### config.mk
export PLATFORM = asap7
export DESIGN_NAME = if_fetch_stage
export DESIGN_NICKNAME = d
export VERILOG_FILES = /design/src/rtl/cpu_pkg.sv /design/src/rtl/ifid_reg.sv /design/src/rtl/if_fetch_stage.sv
export SDC_FILE = /design/constraint.sdc
export NUM_CORES = 1
export LEC_CHECK = 0
export BUFFER_PORTS_ARGS = -buffer_cell BUFx4_ASAP7_75t_R
export CAP_MARGIN = 20
export CORE_MARGIN = 1
export CORE_UTILIZATION = 53
export CORNER = TC
export CTS_CLUSTER_DIAMETER = 8
export DETAILED_ROUTE_END_ITERATION = 6
export GPL_TIMING_DRIVEN = 1
export PLACE_DENSITY = 0.83
export SLEW_MARGIN = 10
export SYNTH_ARGS = -nofsm -noshare
export SYNTH_HDL_FRONTEND = slang
export SYNTH_SLANG_ARGS = --single-unit
### constraint.sdc
# times in ps, capacitances in fF
create_clock -name clk -period 480 [get_ports clk]
set_input_delay 48 -clock clk [delete_from_list [all_inputs] [get_ports clk]]
set_output_delay 48 -clock clk [all_outputs]
set_load 3 [all_outputs]
### src/rtl/cpu_pkg.sv
// cpu_pkg: shared pipeline constants, IF/ID bundle and fetch state encoding
package cpu_pkg;
  localparam logic [31:0] NOP_INSTR = 32'h0000_0000;
  localparam logic [31:0] PC_STEP = 32'd4;
  localparam logic [5:0] OPC_J = 6'b000010;
  localparam logic [5:0] OPC_BEQ = 6'b000100;
  typedef struct packed {
    logic [31:0] instr;
    logic [31:0] pc_plus4;
    logic        valid;
  } ifid_t;
  localparam ifid_t IFID_BUBBLE = '{instr: NOP_INSTR, pc_plus4: 32'h0, valid: 1'b0};
  typedef enum logic {FETCH, HALT} fetch_state_t;
endpackage

### src/rtl/ifid_reg.sv
// ifid_reg: IF/ID pipeline register; squash beats load, neither means hold
import cpu_pkg::*;
module ifid_reg (
  input  logic        clk,
  input  logic        reset,
  input  logic        load,
  input  logic        squash,
  input  logic [31:0] d_instr,
  input  logic [31:0] d_pc_plus4,
  output logic [31:0] q_instr,
  output logic [31:0] q_pc_plus4,
  output logic        q_valid
);
  ifid_t r_q;
  always_ff @(posedge clk or posedge reset) begin
    if (reset) r_q <= IFID_BUBBLE;
    else if (squash) r_q <= IFID_BUBBLE;
    else if (load) r_q <= '{instr: d_instr, pc_plus4: d_pc_plus4, valid: 1'b1};
  end
  assign q_instr = r_q.instr;
  assign q_pc_plus4 = r_q.pc_plus4;
  assign q_valid = r_q.valid;
endmodule

### src/rtl/if_fetch_stage.sv
// if_fetch_stage: PC owner and insmem initiator feeding the IF/ID register
import cpu_pkg::*;
module if_fetch_stage #(
  parameter logic [31:0] RESET_PC = 32'h0000_0000,
  parameter int          IMEM_DEPTH = 30
) (
  input  logic        clk,
  input  logic        reset,
  input  logic        stall,
  input  logic        branch_taken,
  input  logic [31:0] branch_target,
  input  logic        jump,
  input  logic [25:0] jump_index,
  output logic [31:0] imem_addr,
  input  logic [31:0] imem_instr,
  output logic [31:0] ifid_instr,
  output logic [31:0] ifid_pc_plus4,
  output logic        ifid_valid,
  output logic        halted,
  output logic [31:0] fetch_count
);
  fetch_state_t r_state, w_state_next;
  logic [31:0] r_pc, w_pc_next, w_pc4, w_jump_target, r_count;
  logic w_oor, w_squash, w_load;
  assign w_pc4 = r_pc + PC_STEP;
  assign w_jump_target = {ifid_pc_plus4[31:28], jump_index, 2'b00};
  assign w_oor = ({2'b00, r_pc[31:2]} >= 32'(IMEM_DEPTH)) || (r_pc[1:0] != 2'b00);
  always_comb begin
    w_state_next = r_state;
    w_pc_next = r_pc;
    w_squash = 1'b0;
    w_load = 1'b0;
    if (branch_taken) begin
      w_pc_next = branch_target;
      w_squash = 1'b1;
      w_state_next = FETCH;
    end else if (jump) begin
      w_pc_next = w_jump_target;
      w_squash = 1'b1;
      w_state_next = FETCH;
    end else if (!stall) begin
      // imem_instr is only consumed on the in-range path
      if (w_oor) begin
        w_squash = 1'b1;
        w_state_next = HALT;
      end else begin
        w_pc_next = w_pc4;
        w_load = 1'b1;
      end
    end
  end
  always_ff @(posedge clk or posedge reset) begin
    if (reset) begin
      r_state <= FETCH;
      r_pc <= RESET_PC;
      r_count <= 32'h0;
    end else begin
      r_state <= w_state_next;
      r_pc <= w_pc_next;
      if (w_load && !(&r_count)) r_count <= r_count + 32'd1;
    end
  end
  ifid_reg u_ifid (
    .clk(clk),
    .reset(reset),
    .load(w_load),
    .squash(w_squash),
    .d_instr(imem_instr),
    .d_pc_plus4(w_pc4),
    .q_instr(ifid_instr),
    .q_pc_plus4(ifid_pc_plus4),
    .q_valid(ifid_valid)
  );
  assign imem_addr = r_pc;
  assign halted = (r_state == HALT);
  assign fetch_count = r_count;
endmodule
### asap7_excerpts/config.mk
# From asap7/config.mk (excerpt)
# A value set with ?= is a default, which the design's own settings replace.
export DONT_USE_CELLS          = *x1p*_ASAP7* *xp*_ASAP7*
export DONT_USE_CELLS          += SDF* ICG*
export IO_PLACER_H             ?= M4
export IO_PLACER_V             ?= M5
export PLACE_DENSITY ?= 0.60
export MIN_ROUTING_LAYER       ?= M2
export MIN_CLK_ROUTING_LAYER   ?= M4
export MAX_ROUTING_LAYER       ?= M7
### asap7_excerpts/tech.lef
# From asap7/lef/asap7_tech_1x_201209.lef (excerpt)
LAYER M1
  TYPE ROUTING ;
  DIRECTION VERTICAL ;
  PITCH 0.036 ;
  WIDTH 0.018 ;
END M1
LAYER M2
  TYPE ROUTING ;
  DIRECTION HORIZONTAL ;
  WIDTH 0.018 ;
  PITCH 0.045 0.036 ;
END M2
LAYER M3
  TYPE ROUTING ;
  DIRECTION VERTICAL ;
  PITCH 0.036 ;
  WIDTH 0.018 ;
END M3
LAYER M4
  TYPE ROUTING ;
  DIRECTION HORIZONTAL ;
  PITCH 0.048 ;
  WIDTH 0.024 ;
END M4
LAYER M5
  TYPE ROUTING ;
  DIRECTION VERTICAL ;
  PITCH 0.048 ;
  WIDTH 0.024 ;
END M5
LAYER M6
  TYPE ROUTING ;
  DIRECTION HORIZONTAL ;
  PITCH 0.064 ;
  WIDTH 0.032 ;
END M6
LAYER M7
  TYPE ROUTING ;
  DIRECTION VERTICAL ;
  PITCH 0.064 ;
  WIDTH 0.032 ;
  TYPE ROUTING ;
  DIRECTION VERTICAL ;
END M7
# From asap7/lef/asap7sc7p5t_28_R_1x_220121a.lef (excerpt)
SITE asap7sc7p5t
  CLASS CORE ;
  SIZE 0.054 BY 0.270 ;
END asap7sc7p5t
### asap7_excerpts/setRC.tcl
# From asap7/setRC.tcl (excerpt)
# kohm/um and fF/um, for estimates until the routed wires are extracted.
set_layer_rc -layer M2 -resistance 4.62311E-02 -capacitance 1.84542E-01
set_layer_rc -layer M3 -resistance 3.63251E-02 -capacitance 1.53955E-01
set_layer_rc -layer M4 -resistance 2.03083E-02 -capacitance 1.89434E-01
set_layer_rc -layer M5 -resistance 1.93005E-02 -capacitance 1.71593E-01
set_layer_rc -layer M6 -resistance 1.18619E-02 -capacitance 1.76146E-01
set_layer_rc -layer M7 -resistance 1.25311E-02 -capacitance 1.47030E-01
set_wire_rc -signal -resistance 3.23151E-02 -capacitance 1.73323E-01
set_wire_rc -clock -resistance 5.13971E-02 -capacitance 1.44549E-01
### asap7_excerpts/cells.lib
/* Excerpt of the cell library that the flow read, with its values unchanged. It holds, for a
   selection of cell families, the type with the most instances after synthesis of the first run. It
   also covers part of the worst setup path after layout of the first run. Delay tables are given
   for some arcs of that path. Further tables are examples, with their first few index points only.
   Units and nominal conditions, the same in each file, are given once. Other cells, attributes and
   tables are omitted. */
/* asap7/lib/NLDM/asap7sc7p5t_AO_RVT_TT_nldm_211120.lib.gz */
library (asap7sc7p5t_AO_RVT_TT_nldm_211120) {
  delay_model : table_lookup;
  capacitive_load_unit (1,ff);
  leakage_power_unit : "1pW";
  time_unit : "1ps";
  voltage_unit : "1V";
  nom_temperature : 25;
  nom_voltage : 0.7;
  operating_conditions (PVT_0P7V_25C) {
    process : 1;
    temperature : 25;
    voltage : 0.7;
  }
  cell (AO21x1_ASAP7_75t_R) {
    area : 0.08748;
    leakage_power () {
      value : 121.333;
    }
    pin (Y) {
      direction : output;
      function : "(A1 * A2) + (B)";
    }
    pin (A1) {
      direction : input;
      capacitance : 0.556025;
    }
    pin (A2) {
      direction : input;
      capacitance : 0.57002;
    }
    pin (B) {
      direction : input;
      capacitance : 0.570737;
    }
  }
}
/* asap7/lib/NLDM/asap7sc7p5t_INVBUF_RVT_TT_nldm_220122.lib.gz */
library (asap7sc7p5t_INVBUF_RVT_TT_nldm_211120) {
  power_lut_template (power_template_7x7_x1) {
    variable_1 : input_transition_time;
    variable_2 : total_output_net_capacitance;
  }
  cell (INVx1_ASAP7_75t_R) {
    area : 0.04374;
    leakage_power () {
      value : 51.1588;
    }
    pin (Y) {
      direction : output;
      function : "!A";
      internal_power () {
        related_pin : "A";
        rise_power (power_template_7x7_x1) {
          index_1 ("5, 10");
          index_2 ("0.72, 1.44, 2.88");
          values ( \
            "0.121576, 0.124757, 0.126906", \
            "0.116237, 0.119238, 0.120157" \
          );
        }
      }
    }
    pin (A) {
      direction : input;
      capacitance : 0.619928;
    }
  }
}
/* asap7/lib/NLDM/asap7sc7p5t_SEQ_RVT_TT_nldm_220123.lib */
library (asap7sc7p5t_SEQ_RVT_TT_nldm_220123) {
  power_lut_template (passive_power_template_7x1) {
    variable_1 : input_transition_time;
  }
  cell (DFFASRHQNx1_ASAP7_75t_R) {
    area : 0.37908;
    leakage_power () {
      value : 288.555;
    }
    pin (QN) {
      direction : output;
      function : "IQN";
    }
    pin (CLK) {
      direction : input;
      capacitance : 0.462899;
      internal_power () {
        when : "(!D * !RESETN * !SETN * !QN)";
        rise_power (passive_power_template_7x1) {
          index_1 ("5, 10");
          values ( \
            "0.267014, 0.264108" \
          );
        }
      }
    }
    pin (D) {
      direction : input;
      capacitance : 0.561679;
    }
    pin (RESETN) {
      direction : input;
      capacitance : 0.73979;
    }
    pin (SETN) {
      direction : input;
      capacitance : 1.07945;
    }
    ff (IQN,IQNN) {
      clear : "!SETN";
      clocked_on : "CLK";
      next_state : "!D";
      preset : "!RESETN";
    }
  }
}
/* asap7/lib/NLDM/asap7sc7p5t_SIMPLE_RVT_TT_nldm_211120.lib.gz */
library (asap7sc7p5t_SIMPLE_RVT_TT_nldm_211120) {
  lu_table_template (delay_template_7x7_x1) {
    variable_1 : input_net_transition;
    variable_2 : total_output_net_capacitance;
  }
  cell (NOR2x1_ASAP7_75t_R) {
    area : 0.08748;
    pin (Y) {
      direction : output;
      function : "(!A * !B)";
      timing () {
        related_pin : "A";
        timing_sense : negative_unate;
        timing_type : combinational;
        cell_rise (delay_template_7x7_x1) {
          index_1 ("5, 10, 20, 40, 80, 160, 320");
          index_2 ("0.72, 1.44, 2.88, 5.76, 11.52, 23.04, 46.08");
          values ( \
            "9.49606, 12.3667, 18.0219, 29.2492, 51.6506, 96.4158, 185.878", \
            "11.0345, 13.9278, 19.6124, 30.8605, 53.2708, 98.0424, 187.542", \
            "13.4771, 16.6966, 22.4117, 33.688, 56.1423, 100.93, 190.424", \
            "16.7342, 20.6124, 27.3509, 39.1046, 61.6119, 106.296, 196.011", \
            "20.8504, 25.9927, 34.468, 48.3573, 72.3288, 116.989, 206.751", \
            "25.2769, 32.434, 43.7216, 61.7229, 90.5384, 138.6, 228.136", \
            "29.8446, 39.6717, 55.2448, 79.5158, 115.908, 174.668, 271.132" \
          );
        }
      }
    }
    pin (A) {
      direction : input;
      capacitance : 1.00136;
    }
    pin (B) {
      direction : input;
      capacitance : 1.01718;
    }
  }
  cell (OR4x1_ASAP7_75t_R) {
    area : 0.10206;
    pin (Y) {
      direction : output;
      function : "(A) + (B) + (C) + (D)";
      timing () {
        related_pin : "A";
        timing_sense : positive_unate;
        timing_type : combinational;
        cell_fall (delay_template_7x7_x1) {
          index_1 ("5, 10, 20, 40, 80, 160, 320");
          index_2 ("0.72, 1.44, 2.88, 5.76, 11.52, 23.04, 46.08");
          values ( \
            "31.7586, 35.8419, 42.4204, 53.4668, 73.1916, 110.874, 185.607", \
            "32.5444, 36.6141, 43.2247, 54.2586, 73.9771, 111.687, 186.401", \
            "34.8746, 38.9533, 45.5377, 56.5837, 76.3293, 114.017, 188.751", \
            "40.6072, 44.657, 51.1899, 62.2446, 81.9758, 119.677, 194.4", \
            "49.3428, 53.5045, 60.4767, 71.8602, 91.7959, 129.553, 204.302", \
            "62.3564, 66.7744, 73.6248, 84.9738, 105.066, 143.264, 217.928", \
            "81.5583, 86.2878, 93.4991, 105.023, 125.225, 163.369, 238.772" \
          );
        }
      }
    }
    pin (A) {
      direction : input;
      capacitance : 0.596175;
    }
    pin (B) {
      direction : input;
      capacitance : 0.551855;
    }
    pin (C) {
      direction : input;
      capacitance : 0.547777;
    }
    pin (D) {
      direction : input;
      capacitance : 0.567232;
    }
  }
}
# After elaboration in Yosys (flattened, before gate mapping)
# Index checks and enable logic that the tools add are counted.
[op_classes] eq_ne=2 n_reduce_logical=9 n_addsub=2 mux=18 order_cmp=1
[ops] operator="$mux 65" n=2
[ops] operator="$mux 32" n=4
[ops] operator="$add 32x1->32 const B" n=1
[ops] operator="$add 32x3->32 const B" n=1
[ops] operator="$reduce_and 32->1" n=1
[ops] operator="$ge 30x5->1 const B" n=1
[ops] operator="$mux 1" n=12
[ops] operator="$reduce_and 2->1" n=2
[ops] operator="$reduce_bool 2->1" n=2
[ops] operator="$ne 3x1->1 const B" n=1
[ops] operator="$ne 3x3->1 const B" n=1
[ops] operator="$reduce_bool 3->1" n=1
[ops] operator="$logic_and 1x1->1" n=1
[ops] operator="$logic_not 1->1" n=1
[ops] operator="$logic_or 1x1->1" n=1
[totals] elab_cells=38 reg_bits=130

# Longest topological paths before layout
# Gate-level depths: netlist of the first run.
[logic_depth] word_depth=8 ltp_mapped=7 ltp_nobuf=6

# Modules after synthesis
# A second synthesis of the first run with hierarchy kept.
[hier_totals] cells_unflattened=757 area_unflattened_um2=106.288
[modules_own_cells] mod="if_fetch_stage" seq_area_each_um2=24.640 cells_each=410 instances=1 area_each_um2=58.393
[modules_own_cells] mod="ifid_reg" seq_area_each_um2=24.640 cells_each=347 instances=1 area_each_um2=47.895

# Least setup slack after synthesis of the first run
# OpenSTA, ideal clock, no wires.
[synth_path] path_kind="reg-to-reg" start="reg r_count[12], in the netlist fetch_count[12]" end="reg r_count[28], in the netlist fetch_count[28]" n_path_buf=0 synth_period_minus_slack_ps=336.4 arrival_time_ps=308.1 slack_ps=143.6 required_time_ps=451.7 stages_incl_launch_ff=7 path_cell_list="DFFASRHQNx1 -> OR4x1 -> OR4x2 -> OR2x2 -> OR3x1 -> OR5x1 -> XNOR2x1"
[synth_between] elab_chain_len=3 elab_cells_between_ends=4 classes_between="add/sub: 1; reduce/logical: 3"
[synth_lines] item="from (decl)" line_no="if_fetch_stage.sv:23" rtl="logic [31:0] r_pc, w_pc_next, w_pc4, w_jump_target, r_count;"
[synth_lines] item="from (signal assigned)" line_no="if_fetch_stage.sv:60" rtl="if (w_load && !(&r_count)) r_count <= r_count + 32'd1;"
[synth_lines] item="branches (longest 3 deep; another with $add 32x1->32)"
# Parallel ways; which one is timed is not known.
# A chain may end at the register's enable or synchronous reset.

# Final worst setup path of the first run
[layout_path] start="reg r_count[0], in the netlist fetch_count[0]" end="reg r_count[23], in the netlist fetch_count[23]"
# Same word-level chain as after synthesis.

# Cells and area after synthesis of the first run, for the excerpt's cell types
[synth_cell_usage] cell_type="INVx1" n=138 total_area_um2=6.036
[synth_cell_usage] cell_type="DFFASRHQNx1" n=130 total_area_um2=49.280
[synth_cell_usage] cell_type="AO21x1" n=38 total_area_um2=3.324
[synth_cell_usage] cell_type="OR4x1" n=28 total_area_um2=2.858
[synth_cell_usage] cell_type="NOR2x1" n=10 total_area_um2=0.875
[synth_cell_usage] cell_type="types not in the excerpt (28)" n=260 total_area_um2=28.970
[synth_cell_usage] cell_type="total" n=604 total_area_um2=91.344

# Worst setup path after layout of the first run, arc by arc
# With extracted wires. A load is pins plus wire; the timer also models wire resistance, so a delay can differ from the table's value at that load.
[layout_launch] path_kind="reg-to-reg" launch_clock_arrival_ps=82.6
[layout_arcs] cell_type="DFFASRHQNx1" arc="CLK -> QN" edges="rise -> fall" input_wire_delay_ps=0.0 input_slew_ps=14.0 load_cap_fF=3.72 arc_delay_ps=74.1 t_out_ps=156.8
[layout_arcs] cell_type="OR4x1" arc="A -> Y" edges="fall -> fall" input_wire_delay_ps=0.2 input_slew_ps=44.8 load_cap_fF=3.44 arc_delay_ps=54.3 t_out_ps=211.2
[layout_arcs] cell_type="OR3x1" arc="B -> Y" edges="fall -> fall" input_wire_delay_ps=0.4 input_slew_ps=33.9 load_cap_fF=9.93 arc_delay_ps=66.6 t_out_ps=278.3
[layout_arcs] cell_type="NOR2x1" arc="A -> Y" edges="fall -> rise" input_wire_delay_ps=2.7 input_slew_ps=77.9 load_cap_fF=1.54 arc_delay_ps=26.2 t_out_ps=307.1
[layout_arcs] cell_type="AO211x2" arc="A1 -> Y" edges="rise -> rise" input_wire_delay_ps=0.2 input_slew_ps=28.0 load_cap_fF=15.12 arc_delay_ps=61.6 t_out_ps=368.9
[layout_arcs] cell_type="OR4x1" arc="C -> Y" edges="rise -> rise" input_wire_delay_ps=5.6 input_slew_ps=78.3 load_cap_fF=2.26 arc_delay_ps=36.2 t_out_ps=410.8
[layout_arcs] cell_type="XNOR2x2" arc="B -> Y" edges="rise -> rise" input_wire_delay_ps=0.2 input_slew_ps=24.5 load_cap_fF=0.67 arc_delay_ps=26.5 t_out_ps=437.4
[layout_path_end] arrival_time_ps=437.4 required_time_ps=544.7 slack_ps=107.3

==> impl_metrics.json, run 1 <==
{
  "vias": 7369,
  "path_max_fanout": 20,
  "path_cells": "OR4x1 -> OR3x1 -> NOR2x1 -> AO211x2 -> OR4x1 -> XNOR2x2",
  "ant_nets": 0,
  "final_cell_mix": "BUFx4, INVx1, DFFASRHQNx1, TIEHIx1, BUFx2",
  "final_core_util": 0.767,
  "synthXorXnorAreaFrac": 0.0587,
  "synth_top_area_share": 0.540,
  "netlist_area_um2": 91.3,
  "status": "completed",
  "required_ps": 545,
  "relSlewSlack": 0.430,
  "path_class": "reg -> reg",
  "period_share": 0.777,
  "yosys.area.top_type": "DFFASRHQNx1",
  "worst_path_max_delay_cell": "DFFASRHQNx1",
  "leakagePower_nw": 106,
  "row_count": 48,
  "drv_cap": 0,
  "wirelength_mm": 2.29,
  "tns_ps": 0,
  "cts.path.max_buffers": 2,
  "first_iter_violations": 275,
  "ios": 225,
  "finalHoldViolCount": 0,
  "core-area_um2": 169,
  "cts.clk_slew.worst_paths_ps": 16,
  "rsz0062_at_grt": "no",
  "cp_common_cell": "OR4x1",
  "numCtsBuffers": 17,
  "synthAdderAreaFrac": 0,
  "die_area_um2": 229,
  "synthDistinctLibCells": 33,
  "fp.dieH_um": 15.1,
  "grt_pass1_vias": 7154,
  "synthArstFlopShare": 1.00,
  "hold_path_class": "in -> reg",
  "r2r_start": "fetch_count[0]",
  "nets": 1092,
  "final_common_cell": "BUFx4",
  "min_from": "imem_instr[12]",
  "synth_comb_area_leader": "compound AO/OA/AOI/OAI gates",
  "ys.flop_type": "DFFASRHQNx1",
  "start_util": 0.539,
  "area_growth_pct": 42.3,
  "post_drt_wl_per_cell_um": 2.07,
  "synth_compound_area_frac": 0.169,
  "grt_pass1_wl_mm": 3.57,
  "grt-ovfl-total": 0,
  "cts.sinks": 130,
  "grt_max_degree": 80,
  "whs_ps": 8.83,
  "r2r_cells": 6,
  "syn_inst": 604,
  "yosys_warnings": 1,
  "arrival_ps": 437,
  "finClkSkew_ps": 6.35,
  "postCtsSetupBuffers": 0,
  "cts-root-buf": "BUFx4",
  "dp_hpwl_mm": 1.65,
  "drc": 0,
  "portBuffers": 224,
  "period_needed_ps": 373,
  "crit_path_max_incr_delay_ps": 74,
  "irDropWorstVdd_uv": 2480,
  "r2r_end": "fetch_count[23]",
  "seq_area_frac_synth": 0.540,
  "firstDrtPassIters": 3,
  "final_max_slew_viol_count": 0,
  "worst_slew_pin_slew_ps": 183,
  "grt.total_usage": 0.123,
  "hold_depth": 3,
  "rrSetupSlack_ps": 107,
  "worstSetupEndpointType": "register",
  "setup_viol_count_final": 0,
  "synth-seq-cells": 130,
  "die_width_um": 15.1,
  "h-tree-depth": 4,
  "startpoint_type": "register",
  "min_to": "u_ifid.q_instr[12]",
  "drive_gt1_frac": 0.398,
  "cts_tree": "done",
  "routabilityCongestion": 0.578,
  "antenna_cells": 0,
  "syn_avg_cell_area_um2": 0.151,
  "timing.fmax_ghz": 2.68,
  "synthTopCellsByArea": "DFFASRHQNx1, INVx1, XNOR2x2",
  "powerDensity_mw_per_mm2": 5250,
  "nFillCells": 808,
  "insertion_delay_ps": 85,
  "yosys.area_share.simple": 0.139,
  "via_per_inst": 6.67
}
-- layout make-up --
cell class                 instances  area [um^2]  area share
sequential                       130         49.3       0.379
multi-input combinational        301         33.5       0.258
timing repair buffer             279         27.1       0.209
inverter                         138         6.07      0.0467
tie                              130         5.69      0.0438
clock buffer                      23         4.56      0.0351
tap                               96         2.80      0.0215
clock inverter                     8        0.962     0.00740
-- through the flow --
step           cell area, um^2  std cells  setup WS, ps  total power [mW]
2_1_floorplan             97.0        733          81.8             0.295
3_3_place_gp               121       1022           117             0.337
3_5_place_dp               121       1023           115             0.338
4_1_cts                    130       1104           115             0.683
5_1_grt                    130       1105          99.0             0.700
6_report                   130       1105           107             0.683
-- cell usage after synthesis (2+ instances only) --
library cell and instances:
INVx1 138, DFFASRHQNx1 130, AO21x1 38, AO32x1 35, BUFx2 33, AND3x1 30, OR4x1 28, XNOR2x2 27
OA21x2 20, OR3x1 20, NAND2x1 11, NOR2x1 10, OA22x2 9, AND2x2 8, AND4x1 8, OA211x2 8
OA222x2 8, OR2x2 7, OR5x1 5, XNOR2x1 5, AO22x1 4, AOI21x1 4, AND5x1 3, NOR3x1 3
OAI22x1 3, OAI21x1 2
-- registers in the layout, indices dropped and copies added (netlist names) --
name               count
u_ifid.q_valid         1
u_ifid.q_pc_plus4     32
fetch_count           32
u_ifid.q_instr        32
halted                 1
imem_addr             32
-- where the power goes --
part	internal (mW)	switching, mW
Combinational	0.0615	0.0579
Clock	0.204	0.136
Sequential	0.214	0.00923
-- cells by family after synthesis --
family,Yosys count
buffers and inverters,172
AOI/OAI and AO/OA,134
and+or+nand+nor,134
DFF,130
xor gates and xnor gates,33
other,1
-- worst max-delay path, delay by kind of cell, from the launching register on --
family          cells  cell delay, ps
simple gates        4             183
compound gates      1              62
flops               1              74
xor+xnor            1              26
-- worst max-delay path by stage --
stage,depth (start not counted),end,from
finish,6,fetch_count[23],fetch_count[0]
global route,6,fetch_count[23],fetch_count[0]
CTS,6,fetch_count[23],fetch_count[0]
detailed placement,6,fetch_count[28],fetch_count[0]
global placement,6,fetch_count[28],fetch_count[0]
floorplan,1,fetch_count[0],reset
-- per-layer routing --
| layer | global-route usage | vias to the layer above | wire length (um) |
|---|---|---|---|
| M7 | 0 | - | 0 |
| M6 | 0 | 0 | 0 |
| M5 | 0.0516 | 0 | 146 |
| M4 | 0.0620 | 162 | 294 |
| M3 | 0.252 | 581 | 1150 |
| M2 | 0.240 | 3921 | 703 |
| M1 | - | 2705 | - |
-- what timing repair did --
item,CTS,global route
gates resized for setup,0,0
endpoints found under the setup margin,0,0
endpoints found under the hold margin,42,5
hold buffers,50,1
(Power assumes the default switching activity.)
==> inputs of run 2 (changes only) <==
CORE_UTILIZATION = 48   (was 53)
PLACE_DENSITY = 0.79   (was 0.83)
clock period = 315 ps   (was 480 ps; I/O delays follow)
==> run 2 against run 1 <==
Against the previous run: the flow now finishes with violations (negative hold slack, negative setup slack); register-to-register slack got worse by 110 ps; power increased by 55%; fmax increased by 18%; combinational power increased by 89%; critical path type unchanged.
==> impl_metrics.json, run 2 (synthesis results as in run 1) <==
{
  "status": "finished, violations left",
  "violations": "negative hold slack, negative setup slack",
  "worstSetupEndpointType": "register",
  "area_growth_pct": 55.9,
  "cts.sinks": 130,
  "postLayoutCellArea_um2": 142,
  "placed_cells": 1084,
  "startpoint_type": "register",
  "arrival_ps": 379,
  "clkPwrFrac": 0.470,
  "grt-ovfl-total": 0,
  "required_ps": 379,
  "grt_pass1_wl_mm": 4.04,
  "dpl_cell_area_um2": 126,
  "dp_hpwl_mm": 1.76,
  "fp.dieH_um": 15.8,
  "r2r_cells": 6,
  "path_class": "reg -> reg",
  "final_cells": 1255,
  "relSlewSlack": 0.455,
  "core-area_um2": 185,
  "numCtsBuffers": 17,
  "dp_slack_ps": -16.0,
  "cts_tree": "done",
  "nets": 1237,
  "firstDrtPassIters": 4,
  "row_count": 50,
  "irDropWorstVdd_uv": 3460,
  "cts.clk_slew.worst_paths_ps": 18,
  "grt.total_usage": 0.128,
  "drv_cap": 0,
  "tns_ps": -0.0315,
  "period_share": 1.00,
  "r2r_end": "fetch_count[24]",
  "final_cell_mix": "BUFx4, INVx1, DFFASRHQNx1, TIEHIx1, BUFx2",
  "switching_share": 0.324,
  "final_common_cell": "BUFx4",
  "timing.fmax_ghz": 3.17,
  "routabilityCongestion": 0.573,
  "grt_max_degree": 65,
  "die_width_um": 15.8,
  "final_max_slew_viol_count": 0,
  "insertion_delay_ps": 85,
  "path_max_fanout": 10,
  "setup_viol_count_final": 2,
  "drc": 0,
  "p_sw_mw": 0.342,
  "rrSetupSlack_ps": -0.03,
  "p_total_mw": 1.06,
  "leakagePower_nw": 121,
  "powerDensity_mw_per_mm2": 7430,
  "final_core_util": 0.769,
  "wirelength_mm": 2.71,
  "hold_path_class": "in -> async",
  "vias": 8469,
  "drive_gt1_frac": 0.478,
  "grt_pass1_vias": 7880,
  "post_drt_wl_per_cell_um": 2.16,
  "first_iter_violations": 203,
  "p_seq_frac": 0.316,
  "ant_nets": 0,
  "period_needed_ps": 315,
  "intPower_mw": 0.715,
  "power_frac_comb": 0.213,
  "r2r_start": "imem_addr[18]",
  "start_util": 0.493,
  "ios": 225,
  "finClkSkew_ps": 6.02,
  "h-tree-depth": 4,
  "cts.path.max_buffers": 2,
  "worst_slew_pin_slew_ps": 174,
  "via_per_inst": 6.75,
  "antenna_cells": 0,
  "cts-root-buf": "BUFx4",
  "rsz0062_at_grt": "yes",
  "die_area_um2": 249,
  "portBuffers": 224,
  "finalHoldViolCount": 3,
  "setup_slack_ps": -0.0284,
  "whs_ps": -3.71
}
## run 2: layout make-up
cell class | instances | area, um^2
clock buffer | 19 | 3.78
clock inverter | 13 | 1.62
fill | 819 | 42.8
tie | 130 | 5.69
multi-input combinational | 303 | 34.5
timing repair buffer | 422 | 38.5
sequential | 130 | 49.3
inverter | 138 | 6.08
tap | 100 | 2.92
## run 2: how the worst max path moves through the flow
stage,start,end,slack (ps),cells past startpoint
after global placement,fetch_count[15],fetch_count[23],-12,6
after detailed placement,fetch_count[15],fetch_count[22],-16,6
after global routing,fetch_count[15],fetch_count[28],-5,6
after floorplan,fetch_count[12],fetch_count[28],-20,6
after CTS,imem_addr[6],fetch_count[21],2,6
final,imem_addr[18],fetch_count[24],-0.03,6
## run 2: critical path, stage by stage (launching register included)
cell,delay (ps)
DFFASRHQNx1,68
AND4x1,39
NAND2x1,20
OR3x1,45
AO211x2,44
OR4x1,44
XNOR2x2,30
## run 2: timing repair
item	CTS	global route
hold buffers	125	5
setup buffers	4	3
pin swaps	3	7
resized for setup	0	2
endpoints found under the setup margin	26	20
gates cloned	1	1
endpoints found under the hold margin	118	5
## run 2: power groups by stage
stage,Clock (mW),Combinational (mW),Sequential [mW]
detailed placement,0,0.189,0.342
global route,0.516,0.234,0.335
CTS,0.497,0.219,0.334
global placement,0,0.188,0.342
floorplan,0,0.105,0.344
finish,0.497,0.225,0.335
## run 2: layer usage
metal,vias up,routed length [um],GRT usage
M7,-,0,0
M6,0,0,0
M5,0,187,0.0532
M4,173,338,0.0539
M3,775,1380,0.264
M2,4517,804,0.260
M1,3004,-,-
==> inputs of run 3 (changes only) <==
CORE_UTILIZATION = 56   (was 48)
PLACE_DENSITY = 0.86   (was 0.79)
clock period = 403 ps   (was 315 ps; I/O delays follow)
==> run 3 against run 2 <==
Against the previous run: the flow now finishes without violations; sequential share of layout area rose by 2.4 points; final cell count fell by 8.5%; clock power fell by 23%; combinational power fell by 33%; critical path depth did not move; critical path type unchanged.
==> impl_metrics.json, run 3 (synthesis results as in run 1) <==
{
  "core-area_um2": 162,
  "leakagePower_nw": 108,
  "cts-root-buf": "BUFx4",
  "h-tree-depth": 4,
  "insertion_delay_ps": 84,
  "drc": 0,
  "period_needed_ps": 352,
  "via_per_inst": 6.88,
  "row_count": 47,
  "antenna_cells": 0,
  "ant_nets": 0,
  "die_width_um": 14.8,
  "irDropWorstVdd_uv": 2860,
  "cts_tree": "done",
  "grt_pass1_wl_mm": 3.61,
  "nets": 1136,
  "route.m3.wl_mm": 1.22,
  "tns_ps": 0,
  "required_ps": 479,
  "die_area_um2": 218,
  "finClkSkew_ps": 5.76,
  "postCtsSetupBuffers": 0,
  "status": "completed",
  "final_cells": 1148,
  "routabilityCongestion": 0.583,
  "grt-ovfl-total": 0,
  "worstSetupEndpointType": "register",
  "start_util": 0.565,
  "startpoint_type": "register",
  "period_share": 0.874,
  "vias": 7897,
  "hold_path_class": "in -> async",
  "rsz0062_at_grt": "no",
  "ios": 225,
  "worst_path_max_delay_cell": "DFFASRHQNx1",
  "p_total_mw": 0.798,
  "postLayoutCellArea_um2": 133,
  "placed_cells": 1024,
  "whs_ps": 3.11,
  "drive_gt1_frac": 0.424,
  "first_iter_violations": 282,
  "final_common_cell": "BUFx4",
  "dpl_cell_area_um2": 121,
  "m4_length_um": 340,
  "drv_cap": 0,
  "grt_max_degree": 67,
  "timing.fmax_ghz": 2.84,
  "final_core_util": 0.822,
  "final_max_slew_viol_count": 0,
  "crit_path_max_incr_delay_ps": 77,
  "maxUsedRoutingLayer": "M5",
  "routedLengthm2_um": 686,
  "grt.total_usage": 0.132,
  "cts.clk_slew.worst_paths_ps": 15,
  "path_max_fanout": 17,
  "dp_hpwl_mm": 1.64,
  "numCtsBuffers": 17,
  "cts.path.max_buffers": 2,
  "wirelength_mm": 2.41,
  "grt_pass1_vias": 7265,
  "fp.dieH_um": 14.8,
  "setup_viol_count_final": 0,
  "finalHoldViolCount": 0,
  "area_growth_pct": 45.6,
  "path_class": "reg -> reg",
  "cp_common_cell": "AO21x1",
  "powerDensity_mw_per_mm2": 6000,
  "path_cells": "INVx1 -> AND5x1 -> NOR3x1 -> AO21x1 -> OA211x2 -> AO21x1",
  "arrival_ps": 428,
  "final_cell_mix": "BUFx4, INVx1, DFFASRHQNx1, TIEHIx1, BUFx2",
  "firstDrtPassIters": 4,
  "portBuffers": 224,
  "relSlewSlack": 0.477,
  "post_drt_wl_per_cell_um": 2.10,
  "cts.sinks": 130,
  "dp_slack_ps": 58.4,
  "worst_slew_pin_slew_ps": 167,
  "setup_slack_ps": 50.7
}
## run 3: cell count changes in the layout (fill, tap and decap cells not counted), moves of 2 or more
cell,previous run,this run
BUFx2,130,92
AO211x2,3,1
AND5x1,1,3
BUFx6f,4,1
BUFx3,64,5
AND5x2,2,0
## run 3: timing repair
action | in CTS | in global routing
resized for setup | 0 | 0
hold buffers | 75 | 17
endpoints found under the hold margin | 85 | 17
## run 3: path summary, 6_finish.rpt
path / cells after the start / to / startpoint / slack (ps)
max in group asynchronous: 4 / imem_addr[29] / reset / 273
worst min register to register: 1 / u_ifid.q_pc_plus4[4] / u_ifid.q_pc_plus4[4] / 57
worst max-delay path: 6 / imem_addr[9] / imem_addr[3] / 51
worst max register to register: 6 / imem_addr[9] / imem_addr[3] / 51
min in group clk: 3 / imem_addr[7] / branch_target[7] / 4
worst min-delay path: 3 / u_ifid.q_instr[22] / reset / 3
## run 3: critical path: cells and delay by family (launching register included)
kind / cells / cell delay [ps]
AO/OA/AOI/OAI: 3 / 159
AND/OR/NAND/NOR: 2 / 81
flip-flops: 1 / 77
buffers and inverters: 1 / 25
## run 3: metal layers
metal | vias to the layer above | global-route usage
M1 | 2793 | -
M2 | 4172 | 0.258
M3 | 755 | 0.271
M4 | 177 | 0.0672
M5 | 0 | 0.0565
M6 | 0 | 0
M7 | - | 0
## run 3: final cells by class
| class | count | area, um^2 |
|---|---|---|
| multi-input cells | 301 | 33.5 |
| clock inverters | 13 | 1.63 |
| flip-flops and latches | 130 | 49.3 |
| fillers | 686 | 28.7 |
| inverters | 138 | 6.07 |
| clock buffers | 19 | 3.75 |
| well taps | 94 | 2.74 |
| repair buffers | 323 | 30.4 |
| tie cells | 130 | 5.69 |
## run 3: power by group
| group | leakage [nW] | internal, mW | switching, mW |
|---|---|---|---|
| clock network | 7.04 | 0.209 | 0.173 |
| registers | 20.2 | 0.254 | 0.0111 |
| logic | 80.9 | 0.0786 | 0.0720 |
